$ cat src/rtl/baby_alu_pkg.sv
// Shared definitions for the Manchester Baby ALU blocks: mode encoding,
// serial FSM states and the default datapath width.
package baby_alu_pkg;
  localparam int   DEF_WIDTH = 32;
  localparam logic MODE_SUB  = 1'b0;
  localparam logic MODE_NEG  = 1'b1;

  typedef enum logic [1:0] {
    S_IDLE = 2'd0,
    S_RUN  = 2'd1,
    S_DONE = 2'd2
  } serial_state_t;
endpackage

$ cat src/rtl/serial_sub_digit.sv
// One DIGIT-bit slice of the serial subtractor: d = a - b - bin, with the
// outgoing borrow taken as the inverted top bit of a DIGIT+1-bit subtract.
module serial_sub_digit #(
  parameter int DIGIT = 1
) (
  input  logic [DIGIT-1:0] a,
  input  logic [DIGIT-1:0] b,
  input  logic             bin,
  output logic [DIGIT-1:0] d,
  output logic             bout
);
  logic [DIGIT:0] diff;

  always_comb begin
    // The preset top bit survives only when no borrow leaves the slice
    diff = {1'b1, a} - {1'b0, b} - {{DIGIT{1'b0}}, bin};
    d    = diff[DIGIT-1:0];
    bout = ~diff[DIGIT];
  end
endmodule

$ cat src/rtl/baby_serial_subtractor.sv
// Multi-cycle A - B - borrow_in (or 0 - B - borrow_in) processed DIGIT bits
// per cycle, LSB first, with start/done handshake and zero/negative flags.
module baby_serial_subtractor
  import baby_alu_pkg::*;
#(
  parameter int WIDTH = DEF_WIDTH,
  parameter int DIGIT = 1
) (
  input  logic             clk,
  input  logic             rst_n,
  input  logic             start,
  input  logic             mode,
  input  logic             borrow_in,
  input  logic [WIDTH-1:0] data_a,
  input  logic [WIDTH-1:0] data_b,
  output logic             busy,
  output logic             done,
  output logic [WIDTH-1:0] result,
  output logic             borrow_out,
  output logic             zero,
  output logic             negative
);
  localparam int                N     = WIDTH / DIGIT;
  localparam int                CNT_W = (N > 1) ? $clog2(N) : 1;
  localparam logic [CNT_W-1:0] LAST  = CNT_W'(N - 1);

  generate
    if (WIDTH % DIGIT != 0) begin : g_bad_digit
      $error("baby_serial_subtractor: DIGIT must divide WIDTH");
    end
  endgenerate

  serial_state_t    state_q, state_d;
  logic [CNT_W-1:0] cnt_q, cnt_d;
  logic [WIDTH-1:0] a_q, a_d, b_q, b_d, sh_q, sh_d;
  logic [WIDTH-1:0] result_q, result_d;
  logic             br_q, br_d, bout_q, bout_d;

  logic [DIGIT-1:0]       dig_d;
  logic                   dig_bout;
  logic [WIDTH+DIGIT-1:0] sh_cat;
  logic [WIDTH-1:0]       sh_next;

  serial_sub_digit #(.DIGIT(DIGIT)) u_digit (
    .a    (a_q[DIGIT-1:0]),
    .b    (b_q[DIGIT-1:0]),
    .bin  (br_q),
    .d    (dig_d),
    .bout (dig_bout)
  );

  // New digit enters at the top so the LSB digit ends up at bit 0 after N shifts
  assign sh_cat  = {dig_d, sh_q};
  assign sh_next = sh_cat[WIDTH+DIGIT-1:DIGIT];

  always_comb begin
    state_d  = state_q;
    cnt_d    = cnt_q;
    a_d      = a_q;
    b_d      = b_q;
    br_d     = br_q;
    sh_d     = sh_q;
    result_d = result_q;
    bout_d   = bout_q;
    case (state_q)
      S_IDLE, S_DONE: begin
        state_d = S_IDLE;
        if (start) begin
          a_d     = (mode == MODE_NEG) ? '0 : data_a;
          b_d     = data_b;
          br_d    = borrow_in;
          cnt_d   = '0;
          state_d = S_RUN;
        end
      end
      S_RUN: begin
        a_d   = a_q >> DIGIT;
        b_d   = b_q >> DIGIT;
        br_d  = dig_bout;
        sh_d  = sh_next;
        cnt_d = cnt_q + 1'b1;
        if (cnt_q == LAST) begin
          state_d  = S_DONE;
          result_d = sh_next;
          bout_d   = dig_bout;
        end
      end
      default: state_d = S_IDLE;
    endcase
  end

  always_ff @(posedge clk or negedge rst_n) begin
    if (!rst_n) begin
      state_q  <= S_IDLE;
      cnt_q    <= '0;
      a_q      <= '0;
      b_q      <= '0;
      br_q     <= 1'b0;
      sh_q     <= '0;
      result_q <= '0;
      bout_q   <= 1'b0;
    end else begin
      state_q  <= state_d;
      cnt_q    <= cnt_d;
      a_q      <= a_d;
      b_q      <= b_d;
      br_q     <= br_d;
      sh_q     <= sh_d;
      result_q <= result_d;
      bout_q   <= bout_d;
    end
  end

  assign busy       = (state_q == S_RUN);
  assign done       = (state_q == S_DONE);
  assign result     = result_q;
  assign borrow_out = bout_q;
  assign zero       = (result_q == '0);
  assign negative   = result_q[WIDTH-1];
endmodule

$ cat config.mk
export PLATFORM = ihp-sg13g2
export DESIGN_NAME = baby_serial_subtractor
export DESIGN_NICKNAME = d
export VERILOG_FILES = /design/src/rtl/baby_alu_pkg.sv /design/src/rtl/serial_sub_digit.sv /design/src/rtl/baby_serial_subtractor.sv
export SDC_FILE = /design/constraint.sdc
export NUM_CORES = 1
export LEC_CHECK = 0
export BUFFER_PORTS_ARGS = -buffer_cell sg13g2_buf_2
export CAP_MARGIN = 30
export CORE_MARGIN = 25
export CORE_UTILIZATION = 35
export DETAILED_ROUTE_END_ITERATION = 6
export HOLD_SLACK_MARGIN = 0.02
export PLACE_DENSITY = 0.63
export REMOVE_ABC_BUFFERS = 1
export SKIP_CTS_REPAIR_TIMING = 1
export SYNTH_ARGS = -nofsm -noshare
export SYNTH_HDL_FRONTEND = slang
export SYNTH_SLANG_ARGS = --single-unit
$ cat constraint.sdc
create_clock -name clk -period 1.2 [get_ports clk]
set_input_delay 0.06 -clock clk [delete_from_list [all_inputs] [get_ports clk]]
set_output_delay 0.06 -clock clk [all_outputs]
set_load 0.01 [all_outputs]
After elaboration in Yosys (flattened, before gate mapping)

Cells that the tools add are included.

Bits in registers: 137
Input bits: 69
Memories kept: 0
Bits in read-only memories: 0
Logic and storage cells: 35
Memory bits (writable): 0
Latch bits: 0

Div/mod/pow operators: 0
$mul: 0
Mux-type cells: 12
Equal/unequal tests: 5
Reductions and logical operators: 6
Bitwise operators: 1
$lt $le $gt $ge: 0
Shift-type cells: 0
Add/subtract/negate cells: 3

Operators with widths:

| kind                  | count |
|---|---|
| $pmux W32 S2          | 2 |
| $mux W32              | 3 |
| $logic_not A32 Y1     | 1 |
| $pmux W5 S2           | 1 |
| $add A5 B1 Y5 const B | 1 |
| $eq A5 B5 Y1 const B  | 1 |
| $mux W5               | 1 |
| $pmux W2 S2           | 1 |
| $reduce_and A2 Y1     | 2 |
| $sub A2 B1 Y2         | 2 |
| $eq A2 B1 Y1 const B  | 1 |
| $eq A2 B2 Y1 const B  | 1 |
| $logic_not A2 Y1      | 1 |
| $mux W1               | 2 |
| $mux W2               | 1 |
| $ne A2 B1 Y1 const B  | 1 |
| $ne A2 B2 Y1 const B  | 1 |
| $pmux W1 S2           | 1 |
| $reduce_bool A2 Y1    | 1 |
| $reduce_or A2 Y1      | 1 |
| $not A1 Y1            | 1 |

Longest topological paths before layout

Gate-level depths: netlist (run 1).

Word-level depth: 4
Gate-level depth with buffers: 7
Mapped depth without buffers: 4

Cells and area by module

A second synthesis (run 1) with hierarchy kept.

Cell total of the unflattened synthesis: 473
Area, all modules: 10998.9 sq um

Modules (own cells, without submodules):

| module                 | times used | seq. area each (sq um) | area an instance (sq um) | cells each |
|---|---|---|---|---|
| baby_serial_subtractor | 1          | 6662.5                 | 10939.0                  | 468 |
| serial_sub_digit       | 1          | 0.0                    | 59.9                     | 5 |

Least setup slack after synthesis (run 1)

Ideal clock, no wire load.

Path kind: register to register
Start: register cnt_q[0]
End: register result_q[14], in the netlist result[14]
Library setup time: 0.118 ns
Stages on the path, launching flop included: 8
Path slack: 0.179 ns
Data arrival time: 0.903 ns
Clock period less this slack: 1.021 ns
Required time: 1.082 ns
Buffers on the path: 4
Cell sequence: dfrbpq_1 -> buf_8 -> and4_1 -> buf_8 -> nand3_1 -> buf_4 -> buf_16 -> mux2_1

Longest elaborated chain between the ends: 2

Ends and longest elaborated chain:

| item                               | RTL line                      | RTL |
|---|---|---|
| from (decl)                        | baby_serial_subtractor.sv:34  | `logic [CNT_W-1:0] cnt_q, cnt_d;` |
| from (signal assigned)             | baby_serial_subtractor.sv:104 | `cnt_q <= cnt_d;` |
| $eq A5 B5 Y1                       | baby_serial_subtractor.sv:82  | `if (cnt_q == LAST) begin` |
| $reduce_and A2 Y1 (no source line) | -                             |  |
| to (signal assigned)               | baby_serial_subtractor.sv:109 | `result_q <= result_d;` |
| to (decl)                          | baby_serial_subtractor.sv:36  | `logic [WIDTH-1:0] result_q, result_d;` |

No other way between the ends.
A chain may end at the register's enable or synchronous reset.

Final worst setup path (run 1)

Start: register result_q[29], in the netlist result[29]
End: output port zero

Longest elaborated chain between the ends: 1

Ends and longest elaborated chain:

| item              | RTL line                      | RTL |
|---|---|---|
| $logic_not A32 Y1 | baby_serial_subtractor.sv:118 | `assign zero = (result_q == '0);` |
| to (decl)         | baby_serial_subtractor.sv:20  | `output logic zero,` |

No other way between the ends.

==> results of run 1 <==
## registers in the layout, indices dropped and copies added, names as in the netlist
name,count
result,32
b_q,32
a_q,32
sh_q,31
borrow_out,1
br_q,1
state_q,2
cnt_q,5
## power by group through the flow
stage	clock, uW	sequential (uW)	combinational (uW)
final	5610	9660	4100
after global routing	5900	9840	4480
after CTS	5680	9640	3870
after detailed placement	0	9680	3840
after global placement	0	9640	3750
after floorplan	0	9490	2600
## final timing paths
check | endpoint | slack (ns) | cells past startpoint
min in group asynchronous | b_q[15] | 0.35 | 2
max in group asynchronous | sh_q[5] | 0.34 | 4
hold / removal | a_q[22] | 0.09 | 5
hold reg to reg | b_q[31] | 0.29 | 2
setup / recovery | zero | 0.07 | 4
setup reg to reg | result[10] | 0.09 | 5
## layout by cell type, fill, tap and decap left out, drive strengths merged
master and instances:
a21o 1, and3 1, a21oi 4, mux2 131, nand4 2, o21ai 5
inv 12, nor4 8, nand2 34, nor2 2, nand2b 2, nor3 1
or2 1, dfrbpq 136, and4 1, xnor2 2, dlygate4sd3 67, nor2b 2
xor2 1, buf 240, nand3 100
## routing by layer
| layer | wire, um | vias up |
|---|---|---|
| Metal1 | - | 2367 |
| Metal2 | 11700 | 1990 |
| Metal3 | 10100 | 32 |
| Metal4 | 137 | 0 |
| Metal5 | 0 | - |
## through the flow
step                      power [uW]  std cells  worst slack, ns  hold slack, ns  cell area, sq um
after detailed placement       13500        627           0.0976           0.251             12300
after global routing           20200        753          -0.0169          0.0903             15100
after CTS                      19200        684           -0.231          -0.152             13800
after floorplan                12100        438            -3.99           0.157             10600
final                          19400        753           0.0656          0.0915             15100
after global placement         13400        627            0.141           0.243             12300
## cells by family after synthesis
logic type             Yosys count  synth area share
AND/OR/NAND/NOR                154             0.123
buffers and inverters           42            0.0441
XOR/XNOR                         3           0.00395
flip-flops                     136             0.604
multiplexers                   131             0.216
AO/OA/AOI/OAI                   10           0.00856
## cell usage after synthesis
cell type	number	share of area
sg13g2_mux2_1	131	0.22
sg13g2_buf_8	2	0.0043
sg13g2_xor2_1	1	0.0013
sg13g2_nor2_1	2	0.0013
sg13g2_nand2b_1	2	0.0016
sg13g2_a21oi_1	4	0.0033
sg13g2_or2_1	1	0.00082
sg13g2_nand4_1	2	0.0020
sg13g2_buf_4	1	0.0013
sg13g2_dfrbpq_1	136	0.60
sg13g2_and4_1	1	0.0013
sg13g2_buf_1	13	0.0086
sg13g2_and3_1	1	0.0012
sg13g2_nor4_1	8	0.0079
sg13g2_buf_16	3	0.012
sg13g2_xnor2_1	2	0.0026
sg13g2_nor2b_1	2	0.0016
sg13g2_buf_2	19	0.016
sg13g2_o21ai_1	5	0.0041
sg13g2_nand3_1	100	0.082
sg13g2_a21o_1	1	0.0012
sg13g2_nor3_1	1	0.00082
sg13g2_nand2_1	34	0.022
sg13g2_inv_1	4	0.0020
## cell type report
| class | instances | share of cell area |
|---|---|---|
| Sequential cell | 136 | 0.443 |
| Multi-Input combinational cell | 298 | 0.263 |
| Timing Repair Buffer | 258 | 0.189 |
| Clock buffer | 49 | 0.0999 |
| Clock inverter | 8 | 0.00289 |
| Inverter | 4 | 0.00157 |
## worst max-delay path: cells and delay by family, from the launching register on
family / cells / cell delay [ns]
AND/OR/NAND/NOR: 3 / 0.42
flip-flops: 1 / 0.19
buffers and inverters: 1 / 0.10
==> impl_metrics.env, run 1 <==
export IMPL_reg_to_reg_startpoint="cnt_q[1]"
export IMPL_die_height_um=227
export IMPL_critPathLaunch="result[29]"
export IMPL_p_clk_frac=0.290
export IMPL_top_usage_layer="Metal2"
export IMPL_maxCapViolCount=0
export IMPL_pin_count_of_the_biggest_net_entering_global_routing=17
export IMPL_cts_sink_count=136
export IMPL_place_hpwl_um=16300
export IMPL_layout_core_utilization=0.490
export IMPL_cp_cell_sequence="nor4_2, nand4_1, nor2_1, buf_2"
export IMPL_die_area_sq_um=51700
export IMPL_initialDrtViolationCount=161
export IMPL_firstDrtPassIters=4
export IMPL_multi_input_comb_area_sq_um=3970
export IMPL_post_drt_via_cell_ratio=5.83
export IMPL_layout_drive_gt1_share=0.260
export IMPL_detail_route_wirelength_um=22000
export IMPL_antenna_cells_inserted=0
export IMPL_first_global_vias=4539
export IMPL_wire_length_of_the_first_global_routing_pass_um=32000
export IMPL_p_leak_uw=1.12
export IMPL_irDropWorstVdd_uv=13600
export IMPL_floorplan_tapcells=0
export IMPL_syn_avg_cell_area_sq_um=23.2
export IMPL_worst_slew_pin_transition_ns=0.266
export IMPL_num_rows=46
export IMPL_synthesis_yosys_warnings=1
export IMPL_final_skew_ns=0.00651
export IMPL_vias_post_dr=4389
export IMPL_power_frac_seq=0.499
export IMPL_postRouteAntennaNets=0
export IMPL_globalRoutemetal3Util=0.0954
export IMPL_report_final_slew_viol_count=0
export IMPL_power_density_nw_per_um2=1290
export IMPL_num_io_pins=106
export IMPL_yosysUniqueCellTypes=24
export IMPL_violations_in_the_final_reports="fanout limit"
export IMPL_pwr_share_comb=0.212
export IMPL_area_growth_pct=36.7
export IMPL_grt_util_metal2=0.127
export IMPL_avgRoutedWirePerCell_um=29.2
export IMPL_cts_buffers=49
export IMPL_cp_class="register to output pin"
export IMPL_total_switching_power_uw=4100
export IMPL_die_extent_in_x_um=227
export IMPL_worst_setup_path_end_kind="output pin"
export IMPL_synthCells=476
export IMPL_clockBufferDepth=3
export IMPL_slowest_stage="sg13g2_nor4_2"
export IMPL_crit_path_max_fanout=3
export IMPL_clock_root_cell="sg13g2_buf_8"
export IMPL_antenna_found_initial=0
export IMPL_relSlewSlack=0.894
export IMPL_worst_ep_required_time_ns=1.14
export IMPL_clock_h_tree_levels=5
export IMPL_startpoint_type="register"
export IMPL_portBuffers=105
export IMPL_layout_worst_path_cycle_share=0.945
export IMPL_setup_total_negative_slack_ns=0
export IMPL_core_area_sq_um=30700
export IMPL_clkTransAtPathRegs_ns=0.03
export IMPL_min_delay_path_class="input pin to register"
export IMPL_timing_final_setup_violations=0
export IMPL_tritoncts_clock_tree="done"
export IMPL_globalplace_congestion=0.557
export IMPL_ff_latch_area_sq_um=6670
export IMPL_drcViolationCount=0
export IMPL_p_int_uw=15300
export IMPL_mappedNetlistArea_sq_um=11000
export IMPL_timing_fmax_ghz=0.882
export IMPL_power_share_switching=0.212
export IMPL_rsz0062_at_grt="yes"
export IMPL_worstHoldStart="start"
export IMPL_globalRoutemetal4Util=0
export IMPL_initial_core_util=0.359
export IMPL_critical_path_max_stage_delay_ns=0.21
export IMPL_grt_overflow_total=0
export IMPL_fill_cells=1633
export IMPL_clock_latency_ns=0.37
export IMPL_outcome="finished with violations"
export IMPL_finalCriticalPeriod_ns=1.13
export IMPL_groute_usage_overall=0.0549
export IMPL_postSynthRegisterBits=136
export IMPL_layout_nets=816
export IMPL_cp_arrival_ns=1.07
export IMPL_finalHoldViolations=0
export IMPL_drv_fanout=1
export IMPL_synth_seq_area_share=0.604
No activity file was read; power rests on OpenSTA's default activity.
==> run 2: changes to the inputs <==
--- a/config.mk
+++ b/config.mk
@@ -13,6 +13,7 @@
 export HOLD_SLACK_MARGIN = 0.02
 export PLACE_DENSITY = 0.63
 export REMOVE_ABC_BUFFERS = 1
+export SETUP_SLACK_MARGIN = 0.1
 export SKIP_CTS_REPAIR_TIMING = 1
 export SYNTH_ARGS = -nofsm -noshare
 export SYNTH_HDL_FRONTEND = slang
==> run 2 against run 1 <==
  * The flow still finishes with violations (fanout limit)
  * Maximum frequency is 0.96% higher
  * Register-to-register slack better by 0.07 ns
  * Combinational power is 3% higher
  * Cell count is 0.13% higher
  * Sequential power hardly changed
  * Critical endpoint unchanged
  * Largest cell class unchanged
  * Highest routed layer unchanged
==> impl_metrics.env, run 2 (synthesis results as in run 1) <==
export IMPL_clockBufferDepth=3
export IMPL_clock_latency_ns=0.37
export IMPL_first_global_vias=4539
export IMPL_clock_h_tree_levels=5
export IMPL_firstDrtPassIters=4
export IMPL_core_area_sq_um=30700
export IMPL_drcViolationCount=0
export IMPL_wire_length_of_the_first_global_routing_pass_um=32000
export IMPL_critPathLaunch="result[29]"
export IMPL_ff_latch_area_sq_um=6680
export IMPL_most_common_layout_cells="sg13g2_mux2_1 (131), sg13g2_dfrbpq_1 (129), sg13g2_buf_2 (120)"
export IMPL_antenna_found_initial=0
export IMPL_antenna_cells_inserted=0
export IMPL_worst_ep_required_time_ns=1.14
export IMPL_layout_drive_gt1_share=0.271
export IMPL_portBuffers=105
export IMPL_placed_area_sq_um=12300
export IMPL_fill_cells=1627
export IMPL_clkTransAtPathRegs_ns=0.03
export IMPL_layout_nets=817
export IMPL_finalCriticalPeriod_ns=1.12
export IMPL_fin_area_sq_um=15200
export IMPL_reg_to_reg_startpoint="cnt_q[1]"
export IMPL_initial_core_util=0.359
export IMPL_place_hpwl_um=16300
export IMPL_multi_input_comb_area_sq_um=3970
export IMPL_regToRegSetupSlack_ns=0.16
export IMPL_min_delay_path_class="input pin to register"
export IMPL_num_rows=46
export IMPL_report_final_slew_viol_count=0
export IMPL_violations_in_the_final_reports="fanout limit"
export IMPL_final_skew_ns=0.00699
export IMPL_detail_route_wirelength_um=22000
export IMPL_crit_path_max_fanout=3
export IMPL_timing_fmax_ghz=0.890
export IMPL_tritoncts_clock_tree="done"
export IMPL_power_density_nw_per_um2=1280
export IMPL_floorplan_tapcells=0
export IMPL_cp_arrival_ns=1.06
export IMPL_drv_fanout=1
export IMPL_area_growth_pct=37.8
export IMPL_startpoint_type="register"
export IMPL_pin_count_of_the_biggest_net_entering_global_routing=17
export IMPL_p_leak_uw=1.12
export IMPL_clock_root_cell="sg13g2_buf_8"
export IMPL_crit_reg2reg_capture="result[27]"
export IMPL_p_int_uw=15400
export IMPL_total_switching_power_uw=4120
export IMPL_grt_overflow_total=0
export IMPL_p_clk_frac=0.288
export IMPL_outcome="finished with violations"
export IMPL_finalHoldViolations=0
export IMPL_layout_core_utilization=0.495
export IMPL_globalplace_congestion=0.557
export IMPL_pwr_share_comb=0.216
export IMPL_worst_slew_pin_transition_ns=0.275
export IMPL_maxCapViolCount=0
export IMPL_irDropWorstVdd_uv=13600
export IMPL_vias_post_dr=4395
export IMPL_die_extent_in_x_um=227
export IMPL_post_drt_via_cell_ratio=5.83
export IMPL_cts_sink_count=136
export IMPL_layout_worst_path_cycle_share=0.936
export IMPL_die_height_um=227
export IMPL_num_io_pins=106
export IMPL_setup_worst_path_end="zero"
export IMPL_power_frac_seq=0.496
export IMPL_initialDrtViolationCount=128
export IMPL_avgRoutedWirePerCell_um=29.1
export IMPL_postRouteAntennaNets=0
export IMPL_layout_cells_most_common="sg13g2_mux2_1"
export IMPL_totalPowerFinal_uw=19500
export IMPL_die_area_sq_um=51700
export IMPL_cts_buffers=49
export IMPL_timing_final_setup_violations=0
export IMPL_reg2regPathDepth=5
export IMPL_cp_class="register to output pin"
export IMPL_relSlewSlack=0.891
export IMPL_power_share_switching=0.211
export IMPL_setup_total_negative_slack_ns=0
export IMPL_groute_usage_overall=0.0549
export IMPL_worst_setup_path_end_kind="output pin"
export IMPL_rsz0062_at_grt="yes"
run 2: cell type report:
| type | count | share of cell area |
|---|---|---|
| inverter | 4 | 0.00155 |
| multi-input combinational | 298 | 0.261 |
| sequential | 136 | 0.439 |
| clock buffer | 49 | 0.0990 |
| timing repair buffer | 259 | 0.196 |
| clock inverter | 8 | 0.00287 |
run 2: power groups by stage:
stage	logic [uW]	registers (uW)	clock network [uW]
3_5_place_dp	3840	9680	0
2_1_floorplan	2600	9490	0
6_report	4220	9670	5600
4_1_cts	3870	9640	5680
3_3_place_gp	3750	9640	0
5_1_grt	4590	9850	5900
run 2: how the worst min path moves through the flow:
stage / start / to / slack [ns] / cells after the start
detailed placement: data_b[31] / b_q[31] / 0.25 / 3
global route: start / a_q[22] / 0.09 / 5
CTS: data_b[31] / b_q[31] / -0.15 / 3
floorplan: rst_n / a_q[0] / 0.16 / 0
finish: start / a_q[22] / 0.09 / 5
global placement: data_b[31] / b_q[31] / 0.24 / 3
run 2: through the flow:
stage | std cells | worst slack [ns] | hold WS (ns)
3_5_place_dp | 627 | 0.0976 | 0.251
2_1_floorplan | 438 | -3.99 | 0.157
4_1_cts | 684 | -0.231 | -0.152
6_report | 754 | 0.0763 | 0.0908
5_1_grt | 754 | -0.0169 | 0.0903
3_3_place_gp | 627 | 0.141 | 0.243
run 2: critical path, cell delays in order (launching register included):
cell             delay (ns)
sg13g2_dfrbpq_2        0.19
sg13g2_nor4_2          0.21
sg13g2_nand4_1         0.13
sg13g2_nor2_1          0.08
sg13g2_buf_2           0.10
run 2: routing by layer:
layer	wire, um	up-vias	global-route usage
Metal1	-	2371	-
Metal4	98	0	0
Metal3	10100	20	0.0954
Metal2	11800	2004	0.127
Metal5	0	-	0
